### src/rtl/stopwatch_ctrl.sv
// Stopwatch button front-end: two-flop synchronisers, per-button debounce,
// and the run-control FSM that gates the 10 Hz tick, clears and holds the display.
module stopwatch_ctrl #(
  parameter int DB_CYCLES = 2000000,
  parameter int CNT_W     = 21
) (
  input  logic       clk,
  input  logic       rst,
  input  logic       btn_ss,
  input  logic       btn_lap,
  input  logic       tick_in,
  output logic       tick_out,
  output logic       clear,
  output logic       hold,
  output logic [1:0] state
);

  typedef enum logic [1:0] {
    IDLE  = 2'b00,
    RUN   = 2'b01,
    LAP   = 2'b10,
    PAUSE = 2'b11
  } state_t;

  localparam logic [CNT_W-1:0] CNT_MAX = CNT_W'(DB_CYCLES - 1);

  // Bit 0 carries start/stop, bit 1 carries lap/clear.
  logic [1:0]       sync_p0;
  logic [1:0]       sync_p1;
  logic [1:0]       db_p2;
  logic [1:0]       press_p2;
  logic [CNT_W-1:0] cnt_p2 [2];

  state_t st_q;
  state_t st_d;
  logic   hold_d;
  logic   clear_d;
  logic   ev_ss;
  logic   ev_lap;

  // Stage p0/p1: synchroniser; stage p2: debounce and press detection
  always_ff @(posedge clk or negedge rst) begin
    if (!rst) begin
      sync_p0  <= '0;
      sync_p1  <= '0;
      db_p2    <= '0;
      press_p2 <= '0;
      for (int i = 0; i < 2; i++) cnt_p2[i] <= '0;
    end else begin
      sync_p0 <= {btn_lap, btn_ss};
      sync_p1 <= sync_p0;
      for (int i = 0; i < 2; i++) begin
        press_p2[i] <= 1'b0;
        if (sync_p1[i] == db_p2[i]) begin
          cnt_p2[i] <= '0;
        end else if (cnt_p2[i] == CNT_MAX) begin
          db_p2[i]    <= ~db_p2[i];
          cnt_p2[i]   <= '0;
          press_p2[i] <= ~db_p2[i];
        end else begin
          cnt_p2[i] <= cnt_p2[i] + CNT_W'(1);
        end
      end
    end
  end

  // Start/stop takes precedence when both presses land together.
  assign ev_ss  = press_p2[0];
  assign ev_lap = press_p2[1] & ~press_p2[0];

  // Stage p3: run-control state register
  always_ff @(posedge clk or negedge rst) begin
    if (!rst) begin
      st_q  <= IDLE;
      hold  <= 1'b0;
      clear <= 1'b0;
    end else begin
      st_q  <= st_d;
      hold  <= hold_d;
      clear <= clear_d;
    end
  end

  always_comb begin
    st_d = st_q;
    if (ev_ss) begin
      case (st_q)
        IDLE:    st_d = RUN;
        RUN:     st_d = PAUSE;
        LAP:     st_d = PAUSE;
        PAUSE:   st_d = RUN;
        default: st_d = IDLE;
      endcase
    end else if (ev_lap) begin
      case (st_q)
        IDLE:    st_d = IDLE;
        RUN:     st_d = LAP;
        LAP:     st_d = RUN;
        PAUSE:   st_d = IDLE;
        default: st_d = IDLE;
      endcase
    end
  end

  always_comb begin
    hold_d  = (st_d == LAP);
    clear_d = ev_lap && ((st_q == IDLE) || (st_q == PAUSE));
  end

  assign state    = st_q;
  assign tick_out = tick_in & ((st_q == RUN) || (st_q == LAP));

endmodule
### config.mk
export PLATFORM = asap7
export DESIGN_NAME = stopwatch_ctrl
export DESIGN_NICKNAME = d
export VERILOG_FILES = /design/src/rtl/stopwatch_ctrl.sv
export SDC_FILE = /design/constraint.sdc
export NUM_CORES = 1
export LEC_CHECK = 0
export BUFFER_PORTS_ARGS = -buffer_cell BUFx2_ASAP7_75t_R
export CORE_MARGIN = 1
export CORE_UTILIZATION = 65
export CORNER = BC
export DETAILED_ROUTE_END_ITERATION = 7
export PLACE_DENSITY = 0.91
export SLEW_MARGIN = 10
export SYNTH_ARGS = -nofsm -noshare
export SYNTH_HDL_FRONTEND = slang
export SYNTH_SLANG_ARGS = --single-unit
### constraint.sdc
# times in ps, capacitances in fF
create_clock -name clk -period 460 [get_ports clk]
set_input_delay 0 -clock clk [delete_from_list [all_inputs] [get_ports clk]]
set_output_delay 0 -clock clk [all_outputs]
set_load 3 [all_outputs]
### asap7_excerpts/config.mk
# From asap7/config.mk (excerpt)
# The design's config.mk overrides what is set with ?=.
export DONT_USE_CELLS          = *x1p*_ASAP7* *xp*_ASAP7*
export DONT_USE_CELLS          += SDF* ICG*
export PLACE_DENSITY ?= 0.60
export MIN_ROUTING_LAYER       ?= M2
export MIN_CLK_ROUTING_LAYER   ?= M4
export MAX_ROUTING_LAYER       ?= M7
### asap7_excerpts/tech.lef
# From asap7/lef/asap7_tech_1x_201209.lef (excerpt)
LAYER M1
  TYPE ROUTING ;
  DIRECTION VERTICAL ;
  PITCH 0.036 ;
  WIDTH 0.018 ;
END M1
LAYER M2
  TYPE ROUTING ;
  DIRECTION HORIZONTAL ;
  WIDTH 0.018 ;
  PITCH 0.045 0.036 ;
END M2
LAYER M3
  TYPE ROUTING ;
  DIRECTION VERTICAL ;
  PITCH 0.036 ;
  WIDTH 0.018 ;
END M3
LAYER M4
  TYPE ROUTING ;
  DIRECTION HORIZONTAL ;
  PITCH 0.048 ;
  WIDTH 0.024 ;
END M4
LAYER M5
  TYPE ROUTING ;
  DIRECTION VERTICAL ;
  PITCH 0.048 ;
  WIDTH 0.024 ;
END M5
LAYER M6
  TYPE ROUTING ;
  DIRECTION HORIZONTAL ;
  PITCH 0.064 ;
  WIDTH 0.032 ;
END M6
LAYER M7
  TYPE ROUTING ;
  DIRECTION VERTICAL ;
  PITCH 0.064 ;
  WIDTH 0.032 ;
  TYPE ROUTING ;
  DIRECTION VERTICAL ;
END M7
# From asap7/lef/asap7sc7p5t_28_R_1x_220121a.lef (excerpt)
SITE asap7sc7p5t
  CLASS CORE ;
  SIZE 0.054 BY 0.270 ;
END asap7sc7p5t
### asap7_excerpts/setRC.tcl
# From asap7/setRC.tcl (excerpt)
# kohm/um and fF/um, for estimates until the routed wires are extracted.
set_layer_rc -layer M2 -resistance 4.62311E-02 -capacitance 1.84542E-01
set_layer_rc -layer M3 -resistance 3.63251E-02 -capacitance 1.53955E-01
set_layer_rc -layer M4 -resistance 2.03083E-02 -capacitance 1.89434E-01
set_layer_rc -layer M5 -resistance 1.93005E-02 -capacitance 1.71593E-01
set_layer_rc -layer M6 -resistance 1.18619E-02 -capacitance 1.76146E-01
set_layer_rc -layer M7 -resistance 1.25311E-02 -capacitance 1.47030E-01
set_wire_rc -signal -resistance 3.23151E-02 -capacitance 1.73323E-01
set_wire_rc -clock -resistance 5.13971E-02 -capacitance 1.44549E-01
### asap7_excerpts/cells.lib
/* Parts of the Liberty data used for synthesis and timing (excerpt, values as in the source). It
   holds, for a selection of cell families, the type with the most instances after synthesis. It
   also covers part of the worst setup path after synthesis. Delay tables are given for some arcs of
   that path. Units and nominal conditions, the same in each file, are given once. Everything else
   is left out. */
/* asap7/lib/NLDM/asap7sc7p5t_INVBUF_RVT_FF_nldm_220122.lib.gz */
library (asap7sc7p5t_INVBUF_RVT_FF_nldm_211120) {
  delay_model : table_lookup;
  capacitive_load_unit (1,ff);
  leakage_power_unit : "1pW";
  time_unit : "1ps";
  voltage_unit : "1V";
  nom_temperature : 0;
  nom_voltage : 0.77;
  operating_conditions (PVT_0P77V_0C) {
    process : 1;
    temperature : 0;
    voltage : 0.77;
  }
  cell (INVx1_ASAP7_75t_R) {
    area : 0.04374;
    leakage_power () {
      value : 32.6162;
    }
    pin (Y) {
      direction : output;
      function : "!A";
    }
    pin (A) {
      direction : input;
      capacitance : 0.683716;
      rise_capacitance : 0.683678;
      fall_capacitance : 0.683716;
    }
  }
}
/* asap7/lib/NLDM/asap7sc7p5t_OA_RVT_FF_nldm_211120.lib.gz */
library (asap7sc7p5t_OA_RVT_FF_nldm_211120) {
  lu_table_template (delay_template_7x7_x1) {
    variable_1 : input_net_transition;
    variable_2 : total_output_net_capacitance;
  }
  cell (OAI21x1_ASAP7_75t_R) {
    area : 0.11664;
    pin (Y) {
      direction : output;
      function : "(!A1 * !A2) + (!B)";
      timing () {
        related_pin : "A1";
        timing_sense : negative_unate;
        timing_type : combinational;
        cell_rise (delay_template_7x7_x1) {
          index_1 ("5, 10, 20, 40, 80, 160, 320");
          index_2 ("0.72, 1.44, 2.88, 5.76, 11.52, 23.04, 46.08");
          values ( \
            "7.6241, 9.54004, 13.247, 20.5936, 35.1885, 64.3767, 122.719", \
            "9.12952, 11.0154, 14.7337, 22.0504, 36.7651, 65.9289, 124.215", \
            "11.6419, 13.9745, 17.9575, 25.3339, 39.8842, 68.9281, 127.262", \
            "15.0582, 18.0923, 23.2044, 31.831, 46.4458, 75.3441, 133.735", \
            "19.9028, 23.8258, 30.5066, 41.588, 58.9753, 88.3953, 146.111", \
            "27.3357, 32.2726, 40.6349, 55.1452, 78.124, 113.971, 172.629", \
            "39.0794, 45.3435, 56.0742, 74.0835, 104.022, 150.002, 223.298" \
          );
        }
      }
    }
    pin (A1) {
      direction : input;
      capacitance : 1.23921;
      rise_capacitance : 1.23921;
      fall_capacitance : 1.22492;
    }
    pin (A2) {
      direction : input;
      capacitance : 1.07892;
      rise_capacitance : 1.07761;
      fall_capacitance : 1.07892;
    }
    pin (B) {
      direction : input;
      capacitance : 1.37889;
      rise_capacitance : 1.37827;
      fall_capacitance : 1.37889;
    }
  }
}
/* asap7/lib/NLDM/asap7sc7p5t_SIMPLE_RVT_FF_nldm_211120.lib.gz */
library (asap7sc7p5t_SIMPLE_RVT_FF_nldm_250407) {
  lu_table_template (delay_template_7x7) {
    variable_1 : input_net_transition;
    variable_2 : total_output_net_capacitance;
  }
  cell (AND3x1_ASAP7_75t_R) {
    area : 0.08748;
    cell_leakage_power : 64.4823;
    leakage_power () {
      value : 64.4823;
    }
    pin (Y) {
      direction : output;
      function : "(A * B * C)";
    }
    pin (A) {
      direction : input;
      capacitance : 0.653322;
      rise_capacitance : 0.652422;
      fall_capacitance : 0.653322;
    }
    pin (B) {
      direction : input;
      capacitance : 0.612447;
      rise_capacitance : 0.612447;
      fall_capacitance : 0.601276;
    }
    pin (C) {
      direction : input;
      capacitance : 0.645417;
      rise_capacitance : 0.645417;
      fall_capacitance : 0.633478;
    }
  }
  cell (NAND2x1_ASAP7_75t_R) {
    area : 0.08748;
    cell_leakage_power : 73.0228;
    leakage_power () {
      value : 73.0228;
    }
    pin (Y) {
      direction : output;
      function : "(!A) + (!B)";
    }
    pin (A) {
      direction : input;
      capacitance : 1.07898;
      rise_capacitance : 1.07898;
      fall_capacitance : 1.04531;
    }
    pin (B) {
      direction : input;
      capacitance : 1.08055;
      rise_capacitance : 1.07894;
      fall_capacitance : 1.08055;
    }
  }
  cell (OR5x1_ASAP7_75t_R) {
    area : 0.11664;
    pin (Y) {
      direction : output;
      function : "(A) + (B) + (C) + (D) + (E)";
      timing () {
        related_pin : "D";
        timing_sense : positive_unate;
        timing_type : combinational;
        cell_fall (delay_template_7x7) {
          index_1 ("5, 10, 20, 40, 80, 160, 320");
          index_2 ("0.72, 1.44, 2.88, 5.76, 11.52, 23.04, 46.08");
          values ( \
            "31.0154, 34.1902, 39.3472, 47.8413, 62.5728, 89.858, 143.277", \
            "31.9488, 35.1254, 40.2692, 48.7728, 63.4906, 90.7866, 144.206", \
            "33.6021, 36.7786, 41.9195, 50.4247, 65.15, 92.4509, 145.871", \
            "36.3921, 39.5975, 44.7668, 53.2798, 68.0244, 95.3381, 148.739", \
            "40.2084, 43.5131, 48.8743, 57.6098, 72.5667, 99.9795, 153.383", \
            "46.3699, 49.8347, 55.3851, 64.3203, 79.5006, 107.21, 160.851", \
            "57.3596, 61.1592, 67.1435, 76.5934, 92.1576, 120.086, 173.673" \
          );
        }
      }
    }
    pin (A) {
      direction : input;
      capacitance : 0.56734;
      rise_capacitance : 0.56734;
      fall_capacitance : 0.565436;
    }
    pin (B) {
      direction : input;
      capacitance : 0.522478;
      rise_capacitance : 0.511084;
      fall_capacitance : 0.522478;
    }
    pin (C) {
      direction : input;
      capacitance : 0.520474;
      rise_capacitance : 0.508527;
      fall_capacitance : 0.520474;
    }
    pin (D) {
      direction : input;
      capacitance : 0.52088;
      rise_capacitance : 0.508005;
      fall_capacitance : 0.52088;
    }
    pin (E) {
      direction : input;
      capacitance : 0.561649;
      rise_capacitance : 0.547954;
      fall_capacitance : 0.561649;
    }
  }
}
/* asap7/lib/NLDM/asap7sc7p5t_SEQ_RVT_FF_nldm_220123.lib */
library (asap7sc7p5t_SEQ_RVT_FF_nldm_220123) {
  lu_table_template (delay_template_7x7) {
    variable_1 : input_net_transition;
    variable_2 : total_output_net_capacitance;
  }
  cell (DFFASRHQNx1_ASAP7_75t_R) {
    area : 0.37908;
    leakage_power () {
      value : 190.671;
    }
    pin (QN) {
      direction : output;
      function : "IQN";
      timing () {
        related_pin : "CLK";
        timing_sense : non_unate;
        timing_type : rising_edge;
        cell_fall (delay_template_7x7) {
          index_1 ("5, 10, 20, 40, 80, 160, 320");
          index_2 ("0.72, 1.44, 2.88, 5.76, 11.52, 23.04, 46.08");
          values ( \
            "36.5224, 40.4407, 46.7566, 56.3899, 71.9257, 99.6584, 153.253", \
            "38.0546, 41.9779, 48.2945, 57.9249, 73.4601, 101.169, 154.744", \
            "40.8568, 44.7739, 51.0991, 60.73, 76.2625, 103.966, 157.508", \
            "45.0069, 48.9207, 55.2367, 64.8754, 80.4174, 108.155, 161.747", \
            "50.5199, 54.4289, 60.7485, 70.3828, 85.9414, 113.695, 167.257", \
            "57.7569, 61.6462, 67.9493, 77.5765, 93.1119, 120.851, 174.49", \
            "66.8251, 70.6945, 76.9778, 86.5942, 102.135, 129.85, 183.41" \
          );
        }
      }
    }
    pin (CLK) {
      direction : input;
      capacitance : 0.503152;
      rise_capacitance : 0.503152;
      fall_capacitance : 0.502958;
    }
    pin (D) {
      direction : input;
      capacitance : 0.623429;
      rise_capacitance : 0.623429;
      fall_capacitance : 0.620511;
    }
    pin (RESETN) {
      direction : input;
      capacitance : 0.802909;
      rise_capacitance : 0.802909;
      fall_capacitance : 0.800303;
    }
    pin (SETN) {
      direction : input;
      capacitance : 1.16446;
      rise_capacitance : 1.16211;
      fall_capacitance : 1.16446;
    }
    ff (IQN,IQNN) {
      clear : "!SETN";
      clocked_on : "CLK";
      next_state : "!D";
      preset : "!RESETN";
    }
  }
}
-- Use of the excerpt's cells after synthesis
- instances and area (cell type ; number ; area of all instances (um^2)):
    DFFASRHQNx1 ; 54 ; 20.470
    AND3x1 ; 25 ; 2.187
    INVx1 ; 25 ; 1.094
    NAND2x1 ; 20 ; 1.750
    OAI21x1 ; 15 ; 1.750
    OR5x1 ; 5 ; 0.583
    types not in the excerpt (27) ; 115 ; 12.801
    all cells ; 259 ; 40.634

-- Slew, load and delay along the worst setup path after synthesis
OpenSTA, ideal clock, no wires.
- path type: register to register
- clock arrival at the launching flip-flop: 0.0 ps
- arc by arc (cell type ; arc ; edge in and out ; input slew (ps) ; fanout ; load capacitance (fF) ; arc delay (ps) ; arrival at the output (ps)):
    DFFASRHQNx1 ; CLK -> QN ; rise -> fall ; 0.0 ; 6 ; 4.50 ; 50.6 ; 50.6
    OR5x2 ; D -> Y ; fall -> fall ; 34.5 ; 6 ; 4.52 ; 49.8 ; 100.5
    OR5x1 ; D -> Y ; fall -> fall ; 22.4 ; 1 ; 1.33 ; 36.6 ; 137.1
    BUFx6f ; A -> Y ; fall -> fall ; 15.0 ; 6 ; 6.93 ; 17.1 ; 154.2
    BUFx12f ; A -> Y ; fall -> fall ; 9.5 ; 10 ; 9.43 ; 14.8 ; 169.0
    OAI21x1 ; A1 -> Y ; fall -> rise ; 8.3 ; 1 ; 0.65 ; 8.4 ; 177.4
    AND3x2 ; C -> Y ; rise -> rise ; 12.4 ; 1 ; 0.62 ; 20.2 ; 197.6
- arrival time: 197.6 ps
- required time: 445.2 ps
- path slack: 247.6 ps

==> insert_results.sql <==
INSERT INTO impl_metrics (metric_group, metric, value, unit) VALUES
('outcome', 'run_status', 'finished, violations left', ''),
('outcome', 'violations_in_the_final_reports', 'negative hold slack', ''),
('die', 'die_height', '9.91', 'um'),
('drt', 'route.final.wire_length', '619', 'um'),
('clock_tree', 'insertion_delay', '43', 'ps'),
('grt', 'track_usage', '0.0810', ''),
('die', 'placement_rows', '28', ''),
('synth', 'postSynthRegisterBits', '54', ''),
('worst_setup_path', 'r2r_cells', '4', ''),
('power', 'cellLeakagePower', '19.0', 'nW'),
('drt', 'drtAntennaViolNets', '0', ''),
('synth', 'post-synth-top-area-cell', 'DFFASRHQNx1', ''),
('timing', 'period_minus_slack', '254', 'ps'),
('final_layout', 'final_cell_mix', 'DFFASRHQNx1, TIEHIx1, INVx1, AND3x1, BUFx2', ''),
('final_layout', 'antenna_cells', '0', ''),
('worst_setup_path', 'data_arrival_time_of_the_worst_path', '283', 'ps'),
('final_layout', 'multi_input_area', '18.0', 'um2'),
('final_layout', 'finish.utilization', '0.771', ''),
('timing', 'finalHoldViolations', '8', ''),
('placement', 'dp_hpwl', '437', 'um'),
('synth', 'postSynth.asyncResetShare', '1.00', ''),
('clock_tree', 'clock_tree_from_tritoncts', 'built', ''),
('synth', 'synth_cell_type_count', '33', ''),
('power', 'report.power.total', '0.000203', 'W'),
('placement', 'place_congestion', '0.534', ''),
('clock_tree', 'cts_htree_levels', '2', ''),
('die', 'floorplan.initialDensity', '0.686', ''),
('drt', 'vias_per_cell', '6.95', ''),
('timing', 'worst_slew_pin_slew', '192', 'ps'),
('job', 'drv.max_cap_violation_count', '0', ''),
('synth', 'ys_seq_area_frac', '0.504', ''),
('drt', 'vias', '2675', ''),
('timing', 'fin_skew', '4.57', 'ps'),
('grt', 'congestion_overflow_gr', '0', ''),
('die', 'placeable_core_region', '59.2', 'um2'),
('clock_tree', 'clockBufferDepth', '2', ''),
('timing', 'final.period_utilization', '0.552', ''),
('power', 'share_seq_of_total_power', '0.521', ''),
('worst_setup_path', 'endpoint_kind', 'flop', ''),
('die', 'die_area', '98.1', 'um2'),
('clock_tree', 'cts-resized-gates', '0', ''),
('die', 'die-width', '9.91', 'um'),
('final_layout', 'num-fill-cells', '297', ''),
('drt', 'detail_route.wirelength.m2', '215', 'um'),
('synth', 'synth_area', '40.6', 'um2'),
('synth', 'synth_top_flop_cell', 'DFFASRHQNx1', ''),
('drt', 'avgRoutedWirePerCell', '1.61', 'um'),
('worst_setup_path', 'cp.required', '489', 'ps'),
('final_layout', 'layout-drive-gt1-share', '0.237', ''),
('synth', 'ys_warn_count', '1', ''),
('power', 'power_density', '4460', 'nW/um2'),
('timing', 'setup_viol', '0', ''),
('placement', 'portBuffers', '9', ''),
('power', 'combPwrFrac', '0.093', ''),
('grt', 'pin_count_of_the_biggest_net_entering_global_routing', '55', ''),
('worst_setup_path', 'timing.critical_path.fanout_max', '15', ''),
('timing', 'hold_ws', '-10.9', 'ps'),
('clock_tree', 'clk_pin_slew', '32', 'ps'),
('clock_tree', 'tritoncts.num_buffers', '5', ''),
('synth', 'yosys-top-cells-area', 'DFFASRHQNx1, AND3x1, NAND2x1', ''),
('timing', 'max_freq', '3940', 'MHz'),
('die', 'floorplan.io_pins', '10', ''),
('grt', 'grt_pass1_wl', '1.06', 'mm'),
('power', 'netSwitchingPower', '0.0000676', 'W'),
('final_layout', 'finalNetCount', '334', ''),
('clock_tree', 'cts.sink_count', '54', ''),
('timing', 'final-max-slew-violation-count', '0', ''),
('final_layout', 'area_delta_synth_final', '12.3', '%'),
('drt', 'drt_pre_antenna_iters', '4', ''),
('final_layout', 'final-seq-area', '20.5', 'um2'),
('timing', 'aggregate_negative_setup_slack', '0', 'ps');
cell usage after synthesis, types with 5 or more instances:
cell type and number:
NOR2x1 7, AND3x1 25, OR5x1 5, BUFx2 6, OR2x2 8, INVx1 25, OA211x2 9, XOR2x2 6
DFFASRHQNx1 54, AND2x2 8, OR3x1 20, OR4x1 10, NAND2x1 20, OAI21x1 15
layout make-up:
class                      count  area share
clock inverter                 1     0.00160
inverter                      25      0.0240
tie                           54      0.0518
multi-input combinational    169       0.395
tap                           56      0.0358
clock buffer                   6      0.0118
timing repair buffer          20      0.0319
sequential                    54       0.449
through the flow:
step / instance area, um2 / worst slack (ps) / cells / hold WS (ps)
2_1_floorplan: 43.0 / 248 / 312 / -16.9
3_3_place_gp: 44.2 / 218 / 367 / 1.04
3_5_place_dp: 44.2 / 217 / 367 / 1.11
4_1_cts: 45.6 / 210 / 385 / 0.774
5_1_grt: 45.6 / 202 / 385 / 0.822
6_report: 45.6 / 206 / 385 / -10.9
logic make-up (layout without fill, tap and decap cells):
logic type,Yosys count,in the layout,synth area share
AND/OR/NAND/NOR,122,122,0.286
flip-flops,54,54,0.504
AO/OA/AOI/OAI,39,39,0.126
buffers and inverters,35,52,0.0520
XOR/XNOR,8,8,0.0316
other,1,54,0.00108
per-layer routing:
layer / part of all wire / GRT usage
M2: 0.35 / 0.199
M3: 0.51 / 0.161
M4: 0.13 / 0.0227
M5: 0.013 / 0.0151
M6: 0 / 0
M7: 0 / 0
power groups by stage:
stage | Combinational (W) | Sequential, W | Clock, W
global placement | 0.0000165 | 0.000109 | 0
detailed placement | 0.0000166 | 0.000109 | 0
floorplan | 0.0000121 | 0.000109 | 0
global route | 0.0000202 | 0.000106 | 0.0000834
finish | 0.0000190 | 0.000106 | 0.0000784
CTS | 0.0000186 | 0.000106 | 0.0000793
state kept, by name, summed over array words and instances (netlist names):
| signal | count |
|---|---|
| press_p2 | 2 |
| cnt_p2 | 42 |
| sync_p0 | 2 |
| sync_p1 | 2 |
| hold | 1 |
| db_p2 | 2 |
| clear | 1 |
| state | 2 |
repair_timing:
action                                 CTS  global route
endpoints found under the hold margin   56             0
hold buffers                            11             0
setup buffers                            0             0
path summary, 6_finish.rpt:
path                       startpoint          to  slack [ps]
max in group asynchronous         rst    db_p2[0]         419
hold reg to reg            sync_p0[0]  sync_p1[0]          33
setup reg to reg            cnt_p2[0]  cnt_p2[16]         206
setup / recovery            cnt_p2[0]  cnt_p2[16]         206
min in group clk              btn_lap  sync_p0[1]          13
hold / removal                    rst  cnt_p2[35]         -11
worst max-delay path, stage by stage, from the launching register on:
cell	delay, ps
DFFASRHQNx1	60
OR5x2	52
OR5x1	74
OR3x1	40
AOI21x1	10
No activity file was read; power rests on OpenSTA's default activity.
